$ cat src/rtl/parking_gate_scheduler_pkg.sv
// rtl/parking_gate_scheduler_pkg.sv - shared types and constants for the parking gate scheduler
// Ports: none (package parking_pkg: FSM state enum, gate index constants, parameter defaults).
package parking_pkg;

  typedef enum logic [1:0] {
    ST_IDLE   = 2'd0,
    ST_DECIDE = 2'd1,
    ST_OPEN   = 2'd2,
    ST_HOLD   = 2'd3
  } state_e;

  // Gate numbering: two entry barriers followed by two exit barriers.
  localparam int ENTRY0 = 0;
  localparam int ENTRY1 = 1;
  localparam int EXIT0  = 2;
  localparam int EXIT1  = 3;

  localparam int DEF_OPEN_CYCLES     = 8;
  localparam int DEF_MAX_CAP_PARKING = 700;

endpackage

$ cat src/rtl/parking_gate_scheduler_if.sv
// rtl/parking_gate_scheduler_if.sv - gate-side request/grant bundle for the parking gate scheduler
// Signals: gate_req/gate_is_uni (gates -> scheduler), gate_grant/gate_open/gate_reject
// (scheduler -> gates). master = gate side, slave = scheduler side.
interface parking_gate_scheduler_if;
  logic [3:0] gate_req;
  logic [3:0] gate_is_uni;
  logic [3:0] gate_grant;
  logic [3:0] gate_open;
  logic [3:0] gate_reject;

  modport master (
    output gate_req, gate_is_uni,
    input  gate_grant, gate_open, gate_reject
  );

  modport slave (
    input  gate_req, gate_is_uni,
    output gate_grant, gate_open, gate_reject
  );
endinterface

$ cat src/rtl/parking_gate_scheduler_arb.sv
// rtl/parking_gate_scheduler_arb.sv - 4-way round-robin selector for gate requests
// Ports: request[3:0] in, pointer[1:0] in (first gate to consider),
//        grant[3:0] one-hot out, index[1:0] out, valid out (any request present).
module rr_arbiter4 (
  input  logic [3:0] request,
  input  logic [1:0] pointer,
  output logic [3:0] grant,
  output logic [1:0] index,
  output logic       valid
);

  logic [1:0] cand;

  // Scan from the farthest offset down to the pointer so the nearest
  // requester at or after the pointer is the last (winning) assignment.
  always_comb begin
    grant = 4'b0000;
    index = 2'd0;
    valid = 1'b0;
    cand  = 2'd0;
    for (int i = 3; i >= 0; i--) begin
      cand = pointer + 2'(i);
      if (request[cand]) begin
        grant = 4'b0001 << cand;
        index = cand;
        valid = 1'b1;
      end
    end
  end

endmodule

$ cat src/rtl/parking_gate_scheduler.sv
// rtl/parking_gate_scheduler.sv - serialises four barrier gates through one admission FSM
// Ports: clk, start (async active-low reset), gate (request/grant bundle, slave side),
//        uni_car_parked/parked_care/uni_is_vacated_space/is_vacated_space (datapath status in),
//        car_entered/is_uni_car_entered/car_exited/is_uni_car_exited (registered strobes out).
module parking_gate_scheduler
  import parking_pkg::*;
#(
  parameter int OPEN_CYCLES     = DEF_OPEN_CYCLES,
  parameter int MAX_CAP_PARKING = DEF_MAX_CAP_PARKING
) (
  input  logic                      clk,
  input  logic                      start,
  parking_gate_scheduler_if.slave   gate,
  input  logic [15:0]               uni_car_parked,
  input  logic [15:0]               parked_care,
  input  logic                      uni_is_vacated_space,
  input  logic                      is_vacated_space,
  output logic                      car_entered,
  output logic                      is_uni_car_entered,
  output logic                      car_exited,
  output logic                      is_uni_car_exited
);

  state_e     state_q, state_d;
  logic [1:0] ptr_q, ptr_d;
  logic [1:0] idx_q, idx_d;
  logic       uni_q, uni_d;
  logic [3:0] grant_q, grant_d;
  logic [3:0] open_q, open_d;
  logic [3:0] reject_q, reject_d;
  logic [7:0] cnt_q, cnt_d;
  logic       ce_q, ce_d, uce_q, uce_d, cx_q, cx_d, ucx_q, ucx_d;

  logic [3:0]  arb_grant;
  logic [1:0]  arb_idx;
  logic        arb_valid;
  logic [16:0] total;
  logic        cap_ok;
  logic        is_exit;
  logic        admit;

  rr_arbiter4 u_arb (
    .request (gate.gate_req),
    .pointer (ptr_q),
    .grant   (arb_grant),
    .index   (arb_idx),
    .valid   (arb_valid)
  );

  // 17-bit sum so two full 16-bit counts can never wrap below the cap.
  assign total  = {1'b0, uni_car_parked} + {1'b0, parked_care};
  assign cap_ok = total < 17'(MAX_CAP_PARKING);

  always_comb begin
    is_exit = 1'b0;
    admit   = 1'b0;
    case (idx_q)
      2'(ENTRY0), 2'(ENTRY1): admit = cap_ok && (uni_q ? uni_is_vacated_space : is_vacated_space);
      2'(EXIT0), 2'(EXIT1): begin
        is_exit = 1'b1;
        admit   = uni_q ? (uni_car_parked != 16'd0) : (parked_care != 16'd0);
      end
      default: admit = 1'b0;
    endcase
  end

  always_comb begin
    state_d  = state_q;
    ptr_d    = ptr_q;
    idx_d    = idx_q;
    uni_d    = uni_q;
    grant_d  = grant_q;
    open_d   = open_q;
    cnt_d    = cnt_q;
    reject_d = 4'b0000;
    ce_d     = 1'b0;
    uce_d    = 1'b0;
    cx_d     = 1'b0;
    ucx_d    = 1'b0;
    case (state_q)
      ST_IDLE: begin
        if (arb_valid) begin
          idx_d   = arb_idx;
          uni_d   = gate.gate_is_uni[arb_idx];
          grant_d = arb_grant;
          ptr_d   = arb_idx + 2'd1;
          state_d = ST_DECIDE;
        end
      end
      ST_DECIDE: begin
        // Decision uses only latched gate data; gate_req is not looked at here.
        if (admit) begin
          open_d  = grant_q;
          cnt_d   = 8'(OPEN_CYCLES - 1);
          state_d = ST_OPEN;
          if (is_exit) begin
            cx_d  = 1'b1;
            ucx_d = uni_q;
          end else begin
            ce_d  = 1'b1;
            uce_d = uni_q;
          end
        end else begin
          reject_d = grant_q;
          state_d  = ST_HOLD;
        end
      end
      ST_OPEN: begin
        if (cnt_q == 8'd0) begin
          open_d  = 4'b0000;
          state_d = ST_HOLD;
        end else begin
          cnt_d = cnt_q - 8'd1;
        end
      end
      ST_HOLD: begin
        // Wait for the served car to release its request so it cannot be counted twice.
        if (!gate.gate_req[idx_q]) begin
          grant_d = 4'b0000;
          state_d = ST_IDLE;
        end
      end
      default: state_d = ST_IDLE;
    endcase
  end

  always_ff @(posedge clk or negedge start) begin
    if (!start) begin
      state_q  <= ST_IDLE;
      ptr_q    <= 2'd0;
      idx_q    <= 2'd0;
      uni_q    <= 1'b0;
      grant_q  <= 4'b0000;
      open_q   <= 4'b0000;
      reject_q <= 4'b0000;
      cnt_q    <= 8'd0;
      ce_q     <= 1'b0;
      uce_q    <= 1'b0;
      cx_q     <= 1'b0;
      ucx_q    <= 1'b0;
    end else begin
      state_q  <= state_d;
      ptr_q    <= ptr_d;
      idx_q    <= idx_d;
      uni_q    <= uni_d;
      grant_q  <= grant_d;
      open_q   <= open_d;
      reject_q <= reject_d;
      cnt_q    <= cnt_d;
      ce_q     <= ce_d;
      uce_q    <= uce_d;
      cx_q     <= cx_d;
      ucx_q    <= ucx_d;
    end
  end

  assign gate.gate_grant  = grant_q;
  assign gate.gate_open   = open_q;
  assign gate.gate_reject = reject_q;
  assign car_entered        = ce_q;
  assign is_uni_car_entered = uce_q;
  assign car_exited         = cx_q;
  assign is_uni_car_exited  = ucx_q;

endmodule

$ cat src/flat_wrapper.sv
// flat-port wrapper written by rule: the top's interface ports become plain ports
module parking_gate_scheduler_flat import parking_pkg::*;
#(
  parameter int OPEN_CYCLES     = DEF_OPEN_CYCLES,
  parameter int MAX_CAP_PARKING = DEF_MAX_CAP_PARKING
)
  (clk, start, uni_car_parked, parked_care, uni_is_vacated_space, is_vacated_space, car_entered, is_uni_car_entered, car_exited, is_uni_car_exited, gate_gate_req, gate_gate_is_uni, gate_gate_grant, gate_gate_open, gate_gate_reject);
  parking_gate_scheduler_if gate_i ();
  input  logic clk;
  input  logic start;
  input  logic [15:0] uni_car_parked;
  input  logic [15:0] parked_care;
  input  logic uni_is_vacated_space;
  input  logic is_vacated_space;
  output logic car_entered;
  output logic is_uni_car_entered;
  output logic car_exited;
  output logic is_uni_car_exited;
  input wire logic [$bits(gate_i.gate_req)-1:0] gate_gate_req;
  input wire logic [$bits(gate_i.gate_is_uni)-1:0] gate_gate_is_uni;
  output wire logic [$bits(gate_i.gate_grant)-1:0] gate_gate_grant;
  output wire logic [$bits(gate_i.gate_open)-1:0] gate_gate_open;
  output wire logic [$bits(gate_i.gate_reject)-1:0] gate_gate_reject;
  assign gate_i.gate_req = gate_gate_req;
  assign gate_i.gate_is_uni = gate_gate_is_uni;
  assign gate_gate_grant = gate_i.gate_grant;
  assign gate_gate_open = gate_i.gate_open;
  assign gate_gate_reject = gate_i.gate_reject;
  parking_gate_scheduler #(.OPEN_CYCLES(OPEN_CYCLES), .MAX_CAP_PARKING(MAX_CAP_PARKING)) u_core (.clk(clk), .start(start), .gate(gate_i), .uni_car_parked(uni_car_parked), .parked_care(parked_care), .uni_is_vacated_space(uni_is_vacated_space), .is_vacated_space(is_vacated_space), .car_entered(car_entered), .is_uni_car_entered(is_uni_car_entered), .car_exited(car_exited), .is_uni_car_exited(is_uni_car_exited));
endmodule
$ cat config.mk
export PLATFORM = ihp-sg13g2
export DESIGN_NAME = parking_gate_scheduler_flat
export DESIGN_NICKNAME = d
export VERILOG_FILES = /design/src/rtl/parking_gate_scheduler_pkg.sv /design/src/rtl/parking_gate_scheduler_if.sv /design/src/rtl/parking_gate_scheduler_arb.sv /design/src/rtl/parking_gate_scheduler.sv /design/src/flat_wrapper.sv
export SDC_FILE = /design/constraint.sdc
export NUM_CORES = 1
export LEC_CHECK = 0
export BUFFER_PORTS_ARGS = -buffer_cell sg13g2_buf_2
export CORE_MARGIN = 20
export CORE_UTILIZATION = 59
export CTS_CLUSTER_SIZE = 7
export DETAILED_ROUTE_END_ITERATION = 7
export HOLD_SLACK_MARGIN = 0.02
export PLACE_DENSITY = 0.88
export SLEW_MARGIN = 20
export SYNTH_ARGS = -nofsm -noshare
export SYNTH_HDL_FRONTEND = slang
export SYNTH_SLANG_ARGS = --single-unit
$ cat constraint.sdc
create_clock -name clk -period 3.6 [get_ports clk]
set_input_delay 0.72 -clock clk [delete_from_list [all_inputs] [get_ports clk]]
set_output_delay 0.72 -clock clk [all_outputs]
set_load 0.02 [all_outputs]
==> results of run 1 <==
## area by class of cell
class                      count  area [um2]  share of cell area (%)
clock buffer                   9       130.6                   2.748
inverter                      15       81.65                   1.718
multi-input combinational    242        2373                   49.92
sequential                    31        1519                   31.95
clock inverter                 1       5.443                  0.1145
timing repair buffer          74       644.1                   13.55
## power by group
part	switching [mW]	internal, mW	total, mW
registers	0.0753	0.623	0.699
clock network	0.0753	0.0920	0.167
logic	0.235	0.172	0.407
## state kept, by name (all words and copies together) (netlist names)
name,cells
u_core.cnt_q,8
u_core.gate.gate_grant,4
u_core.gate.gate_open,4
u_core.gate.gate_reject,4
u_core.idx_q,2
u_core.ptr_q,2
u_core.state_q,2
u_core.car_entered,1
u_core.car_exited,1
u_core.is_uni_car_entered,1
u_core.is_uni_car_exited,1
u_core.uni_q,1
## logic make-up (layout without fill, tap and decap cells)
group / count (synthesis) / in the layout
AND/OR/NAND/NOR: 158 / 158
AO/OA/AOI/OAI: 71 / 71
flip-flops: 31 / 31
buffers and inverters: 25 / 99
XOR/XNOR: 10 / 10
multiplexers: 3 / 3
## Yosys cell counts (6+ instances only)
cell | number | area share [%]
sg13g2_a21o_1 | 8 | 2.5
sg13g2_a21oi_1 | 24 | 5.4
sg13g2_a22oi_1 | 12 | 3.2
sg13g2_and2_1 | 7 | 1.6
sg13g2_and3_1 | 7 | 2.2
sg13g2_dfrbpq_1 | 31 | 37
sg13g2_inv_1 | 15 | 2.0
sg13g2_nand2_1 | 23 | 4.1
sg13g2_nand2b_1 | 11 | 2.5
sg13g2_nand3_1 | 20 | 4.5
sg13g2_nand3b_1 | 6 | 1.9
sg13g2_nand4_1 | 6 | 1.6
sg13g2_nor2_1 | 35 | 6.3
sg13g2_nor3_1 | 15 | 3.4
sg13g2_nor4_1 | 18 | 4.8
sg13g2_o21ai_1 | 25 | 5.6
## stage by stage
stage               setup WS [ps]  hold slack, ps
global placement             1098           284.8
floorplan                    1419           269.1
detailed placement           1015           296.3
CTS                          1238           306.4
finish                       1186           303.8
global route                995.5           321.5
## worst paths after layout
| kind | from | to | slack (ps) |
|---|---|---|---|
| max | parked_care[2] | u_core.cnt_q[5] | 1190 |
| max in group asynchronous | start | u_core.car_exited | 2370 |
| max reg2reg | u_core.uni_q | u_core.state_q[0] | 2070 |
| min in group asynchronous | start | u_core.cnt_q[6] | 740 |
| min reg2reg | u_core.cnt_q[7] | u_core.cnt_q[7] | 300 |
| min | u_core.cnt_q[7] | u_core.cnt_q[7] | 300 |
## per-layer routing
layer	vias to the layer above	track usage, %	wire length (um)
Metal1	1254	-	-
Metal3	78	12.99	4164
Metal4	0	0.09225	338
Metal5	-	0	0
Metal2	1096	20.05	4373
## cells in the final DEF, fill, tap and decap left out, types with 6 or more instances in the layout
cell type	Yosys	routed
sg13g2_buf_2	5	59
sg13g2_nor2_1	35	35
sg13g2_dfrbpq_1	31	31
sg13g2_o21ai_1	25	25
sg13g2_a21oi_1	24	24
sg13g2_nand2_1	23	23
sg13g2_nand3_1	20	20
sg13g2_nor4_1	18	18
sg13g2_inv_1	15	16
sg13g2_nor3_1	15	15
sg13g2_buf_1	4	15
sg13g2_a22oi_1	12	12
sg13g2_nand2b_1	11	11
sg13g2_buf_4	1	9
sg13g2_a21o_1	8	8
sg13g2_and2_1	7	7
sg13g2_and3_1	7	7
sg13g2_nand4_1	6	6
sg13g2_nand3b_1	6	6
==> reports/results.txt, run 1 <==
The tools report the type of element capturing the critical path as a flop. Measured along the x axis, the die boundary spans 123.0 um. In this run the number of H-tree levels came out at 3.

The worst path in the final design needs a cycle of 2414 ps, including I/O delays and setup. In this run the power density over the cells is 267.8 nW/um2. The overall die area came out at 15120 um2. The number of global-route vias before repair was 2361.

In this run, CTS created clock tree buffers numbering 9. The placeable core region is 6554 um2. The logs give 7337 um for the estimated wirelength of the detail-placed design and 61.99% for the effective utilization at floorplan. After routing, the total negative slack on setup checks comes to 0 ps.

In the final layout, the share of cells above drive strength 1 is 18.55%. At the worst endpoint, the required time is 3690 ps. The run finished with clean final reports. Across the VDD grid, the largest voltage drop is 1561 uV. The run gives 342 as the net count after synthesis. In this run the worst path has a maximum fanout of 8. The post-CTS setup buffer count is 0, and the sum of internal, switching and leakage power is 1.273 mW.

Cell depth of the worst setup path: 12. TritonCTS built the clock tree. The tools report the sequential cell area fraction in the yosys report as 37.39%. For the number of max-fanout violations in the final report, the log shows 0. Static leakage power: 135.6 nW.

The tools report the count of max-cap constraint violations as 0. Summing every instance area after synthesis gives 4062 um2. For this block, the routed nets add up to 8876 um of wire.

The startpoint class of the critical path was an input port. The cell family contributing the most delay on the critical path is compound AO/OA/AOI/OAI gates. The buffer and inverter count on the worst path was 3. Number of pins with negative max-slew slack in the final report: 0. The min-delay analysis places its worst path in the category reg2reg. Setup violations remaining at the end of the flow were counted as 0. The total overflow left after global routing is 0.

The number of cells on the worst reg-to-reg path is 7. The slowest stage of the critical path belongs to the cell sg13g2_a221oi_1. Entering global routing, the biggest net connects 9 pins. The clock root buffer is sg13g2_buf_4. The clock transition at the register clock pins on the worst setup and hold paths after CTS was 40 ps; the post-synthesis cell count was 298. Traced cell by cell, the critical path runs through buf_2 > buf_1 > nor3_1 > o21ai_1 > a21oi_1 > nor4_1 > nor4_1 > a22oi_1 > a221oi_1 > o21ai_1 > buf_1 > a21o_1. The run gives 82.63% as the worst slew margin relative to its limit. For the count of nets after finishing, the log shows 417. Setup repair after global routing left no endpoint under its margin.

For the count of clock tree sinks, the log shows 31. The routed via count was 2428; the placed standard-cell area was 4618 um2. The later pin in the worst-skew pair is clocked with a latency of 210 ps. Summing the areas of all compound-gate instances in the mapped netlist gives 17.36% of the synthesized area. The Yosys warning count was 1; the count of input and output buffers was 59. After detailed routing, the number of remaining DRC violations is 0.

The total routing resource utilization after global routing came out at 8.065%. In this run the vertical extent of the chip is 123.0 um. After routing the design area is 4754 um2.

The number of standard-cell rows in the floorplan came out at 21. The pin slew with the least headroom to its limit was 435.5 ps; the count of routing violations after the opening detailed-route iteration was 107. The area fraction in and, or, nand and nor cells after synthesis is 35.15%, and the largest stage delay on the critical path is 240 ps. Static timing analysis puts the maximum clock frequency at 0.4143 GHz. Using the TritonRoute via totals, the vias-per-cell ratio works out to 6.527. The global placer's final weighted congestion was 0.5796; the number of diodes added for antenna fixing was 0.

The global-route wire length before repair was 14230 um. The dominant combinational cell family by area after synthesis was simple AND/OR/NAND/NOR gates. The number of placed cells counting well taps is 362.

Cells fill 72.54% of the core in the end. In the synthesized netlist, mux cells make up 2.323% of the area. Across the routed clock network, the largest skew measured is 3.994 ps. In this run the remaining antenna-violating nets after routing total 0.

The tapcell count came out at 0. The arrival time of the worst setup path is 2510 ps. The longest clock path from root to sink contains 2 buffers. The distinct cell type count after synthesis was 28.

The run gives 4 as the length of the first detailed-routing pass in iterations. Area growth from synthesis to layout: 17.02%. The total of flip-flops plus latches after synthesis is 31, and the number of instances resized during post-cts repair is 0.

The non-filler instance count after layout is 372, and the worst hold path cell count is 1. After layout, the worst path uses 67.05% of the clock period. Summing the areas of all xor and xnor instances in the mapped netlist gives 3.573% of the synthesized area. By startpoint and endpoint, the worst setup path is classified as in2reg.

After detailed routing, the average wire length per cell comes to 23.86 um. During I/O placement, the number of pins put on the boundary was 60. A synthesized cell averages 13.63 um2. After filler insertion, the fill cell instance count of the layout stands at 323. The run gives 0 as the number of hold violations in the final report. The dominant synthesized flop cell was sg13g2_dfrbpq_1. The initial antenna violation count was 0. For this design, the CTS-stage hold fixing added 0 buffers.
Note: power is estimated with default switching activity, not from simulation.
==> inputs of run 2 (changes only) <==
--- a/config.mk
+++ b/config.mk
@@ -7,11 +7,11 @@
 export LEC_CHECK = 0
 export BUFFER_PORTS_ARGS = -buffer_cell sg13g2_buf_2
 export CORE_MARGIN = 20
-export CORE_UTILIZATION = 59
+export CORE_UTILIZATION = 55
 export CTS_CLUSTER_SIZE = 7
 export DETAILED_ROUTE_END_ITERATION = 7
 export HOLD_SLACK_MARGIN = 0.02
-export PLACE_DENSITY = 0.88
+export PLACE_DENSITY = 0.83
 export SLEW_MARGIN = 20
 export SYNTH_ARGS = -nofsm -noshare
 export SYNTH_HDL_FRONTEND = slang
==> constraint.sdc (replaced) <==
create_clock -name clk -period 2.42 [get_ports clk]
set_input_delay 0.484 -clock clk [delete_from_list [all_inputs] [get_ports clk]]
set_output_delay 0.484 -clock clk [all_outputs]
set_load 0.02 [all_outputs]
==> reports/results.txt, run 2 (synthesis results as in run 1) <==
The run finished with clean final reports. The number of max-fanout violations in the final report is 0 (unchanged), and the worst-case register-to-register setup slack is 950 ps (was 2070 ps). Count of max-cap constraint violations: 0 (unchanged).

The deepest clock path buffer count was 2 (unchanged); the detailed-route DRC error count was 0 (unchanged). The final period demand of the worst path is 2208 ps. The worst slew margin relative to its limit came out at 80.48% (was 82.63%). The count of clock tree sinks was 31 (unchanged). For the count of nets after finishing, the log shows 419 (was 417). The launch instance of the worst min-delay path is u_core.cnt_q[7] (unchanged). The routed via count was 2394 (was 2428). End point of the critical path: u_core.gate.gate_open[1] (was u_core.cnt_q[5]). The run gives 7.821% (was 8.065%) as the total routing resource utilization after global routing. The data required time of the worst path came out at 2510 ps (was 3690 ps).

The pin slew with the least headroom to its limit is 489.5 ps (was 435.5 ps), and the power per unit of standard cell area is 394.3 nW/um2 (was 267.8 nW/um2). The startpoint class of the critical path was an input port (unchanged). The count of input and output buffers is 59 (unchanged). Estimated wirelength of the detail-placed design: 7224 um (was 7337 um). Worst flop-to-flop path endpoint: u_core.gate.gate_open[2] (was u_core.state_q[0]). The largest net degree at the start of global routing is 9 (unchanged), and the largest fanout on the critical path is 6 (was 8). The routed length on Metal2 came out at 4467 um (was 4373 um). The kind of critical path is in2reg (unchanged). The number of hold buffers added after cts is 0 (unchanged), and the number of global-route vias before repair is 2360 (was 2361). The flip-flop count of the largest register, all copies and words added came out at 8 (unchanged). Most frequent cells in the layout: sg13g2_buf_2, sg13g2_nor2_1, sg13g2_dfrbpq_1 (unchanged).

The final critical path takes up 91.26% of the cycle. The post-detailed-routing wire length was 8773 um (was 8876 um); the number of pins with negative max-slew slack in the final report was 0 (unchanged). For the static leakage power, the log shows 167.8 nW (was 135.6 nW). Maximum vdd drop: 5167 uV (was 1561 uV).

Most frequent standard cell in the layout excluding fill and tap cells: sg13g2_buf_2 (unchanged). The via density per instance works out to 6.401 (was 6.527). The total CTS buffers is 9 (unchanged). The count of routing violations after the opening detailed-route iteration is 93 (was 107), and the width of the chip is 125.9 um (was 123.0 um).

The wire length per cell is 23.46 um (was 23.86 um), and the number of H-tree branching levels is 3 (unchanged). The total negative setup slack was 0 ps (unchanged). The run gives 7105 um2 (was 6554 um2) as the placeable core region. The number of instances resized during post-cts repair is 0 (unchanged), and the number of placed cells counting well taps is 364 (was 362). Post-CTS setup buffer count: 0 (unchanged). TritonCTS built the clock tree.

The tools report the critical path startpoint as parked_care[4] (was parked_care[2]). The logs give 210 ps (about the same) for the clock latency on the worst-skew pair and 0 (unchanged) for the initial antenna violation count. The clock root buffer is sg13g2_buf_4 (unchanged).

The logs give 22 (was 21) for the number of standard-cell rows in the floorplan and 377 (was 323) for the number of fill cells. The logs give 3.624 ps (was 3.994 ps) for the clock skew and 2300 ps (was 2510 ps) for the arrival time of the worst setup path. The floorplan die height came out at 125.9 um (was 123.0 um).

The clock transition at the register clock pins on the worst setup and hold paths after CTS works out to 40 ps (about the same). The effective utilization at floorplan was 57.18% (was 61.99%); the count of endpoints failing setup in the final report was 0 (unchanged). Setup repair after global routing left no endpoint under its margin. The routed length on Metal3 is 4032 um (was 4164 um).

Most flop-heavy register: u_core.cnt_q (unchanged). The total grt overflow was 0 (unchanged). The run gives 14310 um (was 14230 um) as the global-route wire length before repair.

The launching point of the worst reg2reg path was u_core.cnt_q[0] (was u_core.uni_q). The logs give 374 (was 372) for the non-filler instance count after layout and 15860 um2 (was 15120 um2) for the overall die area. Type of element capturing the critical path: a flop (unchanged). For the number of diodes added for antenna fixing, the log shows 0 (unchanged). The global placer's final weighted congestion is 0.5576 (was 0.5796). The number of hold violations in the final report was 0 (unchanged); the achievable clock frequency was 0.4528 GHz. The path depth of the worst reg2reg path was 9 (was 7).

The area growth from synthesis to layout is 17.37% (was 17.02%). The tools report the number of top-level design ports as 60 (unchanged). The run gives 0 (unchanged) as the number of nets with antenna violations after routing. The path type of the worst min-delay path was reg2reg (unchanged). The share of post-route cells with drive strength above 1 is 18.45% (was 18.55%). The run gives 0 (unchanged) as the tapcell count. The length of routed Metal4 wiring was 272 um (was 338 um); the length of the first detailed-routing pass in iterations was 4 (unchanged).
==> run 2: routing by layer <==
layer | vias up | global-route usage (%) | share of wire [%]
Metal5 | - | 0 | 0
Metal4 | 0 | 0.1198 | 3.1
Metal3 | 59 | 12.75 | 46
Metal2 | 1078 | 19.22 | 51
Metal1 | 1257 | - | -
==> run 2: per-stage QoR <==
step | hold slack [ps] | setup slack, ps | area (um2) | util, % | total power, mW
global placement | 284.4 | 151.0 | 4632 | 65.19 | 1.614
floorplan | 269.1 | 475.4 | 4062 | - | 1.429
CTS | 302.3 | 255.2 | 4768 | 67.11 | 1.884
global route | 314.9 | 1.629 | 4768 | 67.11 | 1.984
finish | 299.8 | 211.5 | 4768 | 67.11 | 1.880
detailed placement | 288.1 | 28.85 | 4632 | 65.19 | 1.637
==> run 2: how the worst min path moves through the flow <==
| stage | to | slack [ps] | depth (start not counted) |
|---|---|---|---|
| 5_1_grt | u_core.cnt_q[7] | 310 | 1 |
| 4_1_cts | u_core.cnt_q[7] | 300 | 1 |
| 2_1_floorplan | u_core.cnt_q[7] | 270 | 1 |
| 6_report | u_core.cnt_q[7] | 300 | 1 |
| 3_5_place_dp | u_core.cnt_q[7] | 290 | 1 |
| 3_3_place_gp | u_core.cnt_q[7] | 280 | 1 |
==> run 2: area by class of cell <==
cell class,instances,area [um2],area share [%]
clock buffers,9,130.6,2.740
clock inverters,1,5.443,0.1142
inverters,15,81.65,1.712
multi-input cells,242,2373,49.77
flip-flops and latches,31,1519,31.85
repair buffers,76,658.6,13.81
==> run 2: where the power goes <==
part	total [mW]	switching, mW	internal [mW]
registers	1.03	0.105	0.927
logic	0.602	0.345	0.257
clock network	0.246	0.109	0.137
==> run 2: critical path, cell delays in order <==
cell and delay (ps):
sg13g2_buf_2 90, sg13g2_xnor2_1 200, sg13g2_buf_1 170, sg13g2_nor4_1 70
sg13g2_o21ai_1 100, sg13g2_nand4_1 260, sg13g2_nand4_1 120, sg13g2_nand4_1 160
sg13g2_a221oi_1 210, sg13g2_buf_1 160, sg13g2_buf_1 130, sg13g2_nand3b_1 100
sg13g2_nand3_1 60
==> inputs of run 3 (changes only) <==
--- a/config.mk
+++ b/config.mk
@@ -7,12 +7,13 @@
 export LEC_CHECK = 0
 export BUFFER_PORTS_ARGS = -buffer_cell sg13g2_buf_2
 export CORE_MARGIN = 20
-export CORE_UTILIZATION = 55
+export CORE_UTILIZATION = 56
 export CTS_CLUSTER_SIZE = 7
 export DETAILED_ROUTE_END_ITERATION = 7
 export HOLD_SLACK_MARGIN = 0.02
-export PLACE_DENSITY = 0.83
+export PLACE_DENSITY = 0.84
 export SLEW_MARGIN = 20
 export SYNTH_ARGS = -nofsm -noshare
 export SYNTH_HDL_FRONTEND = slang
+export SYNTH_HIERARCHICAL = 1
 export SYNTH_SLANG_ARGS = --single-unit
==> reports/results.txt, run 3 <==
The run finished with clean final reports. The most frequent standard cell in the layout excluding fill and tap cells was sg13g2_buf_2 (unchanged). The run gives 138 (was 93) as the count of routing violations after the opening detailed-route iteration.

The routed length on Metal2 came out at 4922 um (was 4467 um). The static leakage power is 167.0 nW (was 167.8 nW), and the post-synthesis cell count is 296 (was 298). Most frequent cells after synthesis: sg13g2_nor2_1, sg13g2_dfrbpq_1, sg13g2_nor3_1 (was sg13g2_nor2_1, sg13g2_dfrbpq_1, sg13g2_o21ai_1). The run gives 0 (unchanged) as the number of nets with antenna violations after routing. The total CTS buffers was 9 (unchanged); the count of max-cap constraint violations was 0 (unchanged). The number of standard-cell rows in the floorplan came out at 22 (unchanged). Among the stages of the critical path, the cell type that occurs most often is sg13g2_a221oi_1.

The run gives 0 (unchanged) as the number of diodes added for antenna fixing. Largest stage delay on the critical path: 190 ps (was 260 ps). The tools report the clock root buffer as sg13g2_buf_4 (unchanged). The path type of the worst min-delay path is reg2reg (unchanged). The run gives 416 (was 419) as the count of nets after finishing. For the overall die area, the log shows 16000 um2 (was 15860 um2). The global-route wire length before repair came out at 13900 um (was 14310 um). The tools report the count of endpoints failing setup in the final report as 0 (unchanged). The clock skew came out at 4.218 ps (was 3.624 ps).

The mean cell area of the mapped netlist works out to 14.15 um2 (was 13.63 um2). The number of max-fanout violations in the final report was 0 (unchanged). The final period demand of the worst path is 2117 ps (was 2208 ps), and the maximum vdd drop is 5753 uV (was 5167 uV). The post-detailed-routing wire length is 8561 um (was 8773 um). The share of the clock period used by the worst path came out at 87.49% (was 91.26%).

The type of element capturing the critical path was a flop (unchanged). The number of pins with negative max-slew slack in the final report was 0 (unchanged). The run gives 85.35% (was 80.48%) as the worst slew margin relative to its limit. The Yosys warning count came out at 5 (was 1). TritonCTS built the clock tree. The startpoint class of the critical path is an input port (unchanged).

Number of instances resized during post-cts repair: 0 (unchanged). The cell taking the most area after synthesis was sg13g2_dfrbpq_1 (unchanged). For the count of clock tree sinks, the log shows 31 (unchanged). The length of the first detailed-routing pass in iterations came out at 4 (unchanged).

The final cell utilization of the core came out at 68.08% (was 67.11%). Most common cell in the synthesized netlist: sg13g2_nor2_1 (unchanged). The tools report the number of global-route vias before repair as 2345 (was 2360). Cells along the critical path: buf_2 > xnor2_1 > nor4_2 > a221oi_1 > buf_1 > nor3_2 > mux2_1 > nand4_1 > a21oi_1 > o21ai_1 > and2_1 > a221oi_1 (was buf_2 > xnor2_1 > buf_1 > nor4_1 > o21ai_1 > nand4_1 > nand4_1 > nand4_1 > a221oi_1 > buf_1 > buf_1 > nand3b_1 > nand3_1). Largest net degree at the start of global routing: 9 (unchanged).

The length of routed Metal4 wiring is 202 um (was 272 um). The total standard cell area after synthesis was 4188 um2 (was 4062 um2). The routed length on Metal3 was 3436 um (was 4032 um). The largest fanout on the critical path is 7 (was 6), and the floorplan die height is 126.5 um (was 125.9 um). The clock transition at the register clock pins on the worst setup and hold paths after CTS came out at 30 ps (was 40 ps). The run gives 0 (unchanged) as the number of hold violations in the final report. Dominant synthesized flop cell: sg13g2_dfrbpq_1 (unchanged).

The deepest clock path buffer count is 2 (unchanged). The total routing resource utilization after global routing is 7.679% (was 7.821%), and the flip-flop count of the largest register, all copies and words added is 8 (unchanged). The most flop-heavy register was u_core/cnt_q (was u_core.cnt_q). The number of hold buffers added after cts was 0 (unchanged); the via density per instance was 6.367 (was 6.401). Setup repair after global routing left no endpoint under its margin. Most area-consuming cells after synthesis: sg13g2_dfrbpq_1, sg13g2_nor2_1, sg13g2_a21o_1 (was sg13g2_dfrbpq_1, sg13g2_nor2_1, sg13g2_o21ai_1). The total of flip-flops plus latches after synthesis is 31 (unchanged). The area growth from synthesis to layout was 16.16% (was 17.37%); the clock latency on the worst-skew pair was 220 ps (was 210 ps). For the estimated wirelength of the detail-placed design, the log shows 6831 um (was 7224 um).

The routed via count is 2362 (was 2394), and the data required time of the worst path is 2500 ps (was 2510 ps). The total grt overflow was 0 (unchanged). Initial antenna violation count: 0 (unchanged). The tools report the detailed-route DRC error count as 0 (unchanged). Pin slew with the least headroom to its limit: 367.3 ps (was 489.5 ps). The effective utilization at floorplan was 58.61% (was 57.18%). The count of input and output buffers works out to 59 (unchanged). The non-filler instance count after layout was 371 (was 374). The post-CTS setup buffer count is 0 (unchanged).

For the total negative setup slack, the log shows 0 ps (unchanged). The number of placed cells counting well taps came out at 361 (was 364). The logs give 0 (unchanged) for the tapcell count and 0.5330 (was 0.5576) for the global placer's final weighted congestion. The number of H-tree branching levels is 3 (unchanged), and the top-area cell type share of the netlist area is 36.27% (was 37.39%). The sum of internal, switching and leakage power came out at 1.853 mW (was 1.880 mW). Cell with the biggest individual delay on the critical path: sg13g2_xnor2_1 (was sg13g2_nand4_1). The share of post-route cells with drive strength above 1 is 20.22% (was 18.45%).

The smallest hold slack is 289.0 ps (was 299.8 ps). The power per unit of standard cell area is 380.8 nW/um2 (was 394.3 nW/um2). Net count after synthesis: 340 (was 342). Arrival time of the worst setup path: 2190 ps (was 2300 ps). The sequential cell area fraction in the yosys report is 36.27% (was 37.39%), and the achievable clock frequency is 0.4723 GHz (was 0.4528 GHz). The tools report the distinct cell type count after synthesis as 33 (was 28).

The kind of critical path was in2reg (unchanged). Wire length per cell: 23.08 um (was 23.46 um). Most frequent cells in the layout: sg13g2_buf_2, sg13g2_nor2_1, sg13g2_dfrbpq_1 (unchanged).

Placeable core region: 7145 um2 (was 7105 um2). The number of top-level design ports is 60 (unchanged). The width of the chip came out at 126.5 um (was 125.9 um).
==> run 3: cell count changes in the layout (fill, tap and decap cells not counted), sizes merged, moves of 5 or more <==
cell / change
a21o: +10
nand3: -8
and2: +7
a22oi: -8
mux2: +8
buf: -6
a221oi: +8
nor3: +8
nor4: -6
a21oi: -5
==> run 3: cells by family after synthesis <==
family | Yosys count | synth area share, %
AND/OR/NAND/NOR | 150 | 32.15
multiplexers | 11 | 5.806
XOR/XNOR | 8 | 2.773
flip-flops | 31 | 36.27
buffers and inverters | 24 | 4.246
AO/OA/AOI/OAI | 72 | 18.76
==> run 3: metrics by stage <==
step / setup slack [ps] / area (um2)
finish: 302.8 / 4864
global route: 104.5 / 4864
CTS: 328.2 / 4864
detailed placement: 105.2 / 4728
global placement: 205.5 / 4728
floorplan: 391.3 / 4188
==> run 3: path summary, 6_finish.rpt <==
kind                                           start                    endpoint  slack (ps)  cells past startpoint
max                                   parked_care[4]             u_core/cnt_q[2]         300                     12
min                        u_core/gate.gate_grant[2]  u_core/gate.gate_reject[2]         290                      1
max reg2reg                          u_core/cnt_q[0]    u_core/gate.gate_open[1]         790                      9
min reg2reg                u_core/gate.gate_grant[2]  u_core/gate.gate_reject[2]         290                      1
max in group asynchronous                      start             u_core/ptr_q[0]        1440                      3
min in group asynchronous                      start  u_core/gate.gate_reject[3]         480                      1
==> run 3: critical path: cells and delay by family <==
kind	cells	cell delay, ps
AO/OA/AOI/OAI	4	450
buffers and inverters	2	240
multiplexers	1	140
AND/OR/NAND/NOR	4	680
XOR/XNOR	1	190
==> run 3: area by class of cell <==
type | count | area (um2)
Clock buffer | 9 | 130.6
Clock inverter | 1 | 5.443
Fill cell | 374 | 2281
Inverter | 19 | 103.4
Multi-Input combinational cell | 241 | 2491
Sequential cell | 31 | 1519
Timing Repair Buffer | 70 | 615.1
==> run 3: where the power goes <==
group | total [mW] | internal (mW) | switching, mW
sequential | 0.992 | 0.907 | 0.0849
clock | 0.249 | 0.137 | 0.112
combinational | 0.611 | 0.276 | 0.335
total | 1.85 | 1.32 | 0.532
==> run 3: routing by layer <==
layer	up-vias	share of wire [%]	track usage, %
Metal5	-	0	0
Metal4	0	2.4	0
Metal3	49	40	11.16
Metal2	1077	57	20.81
Metal1	1236	-	-
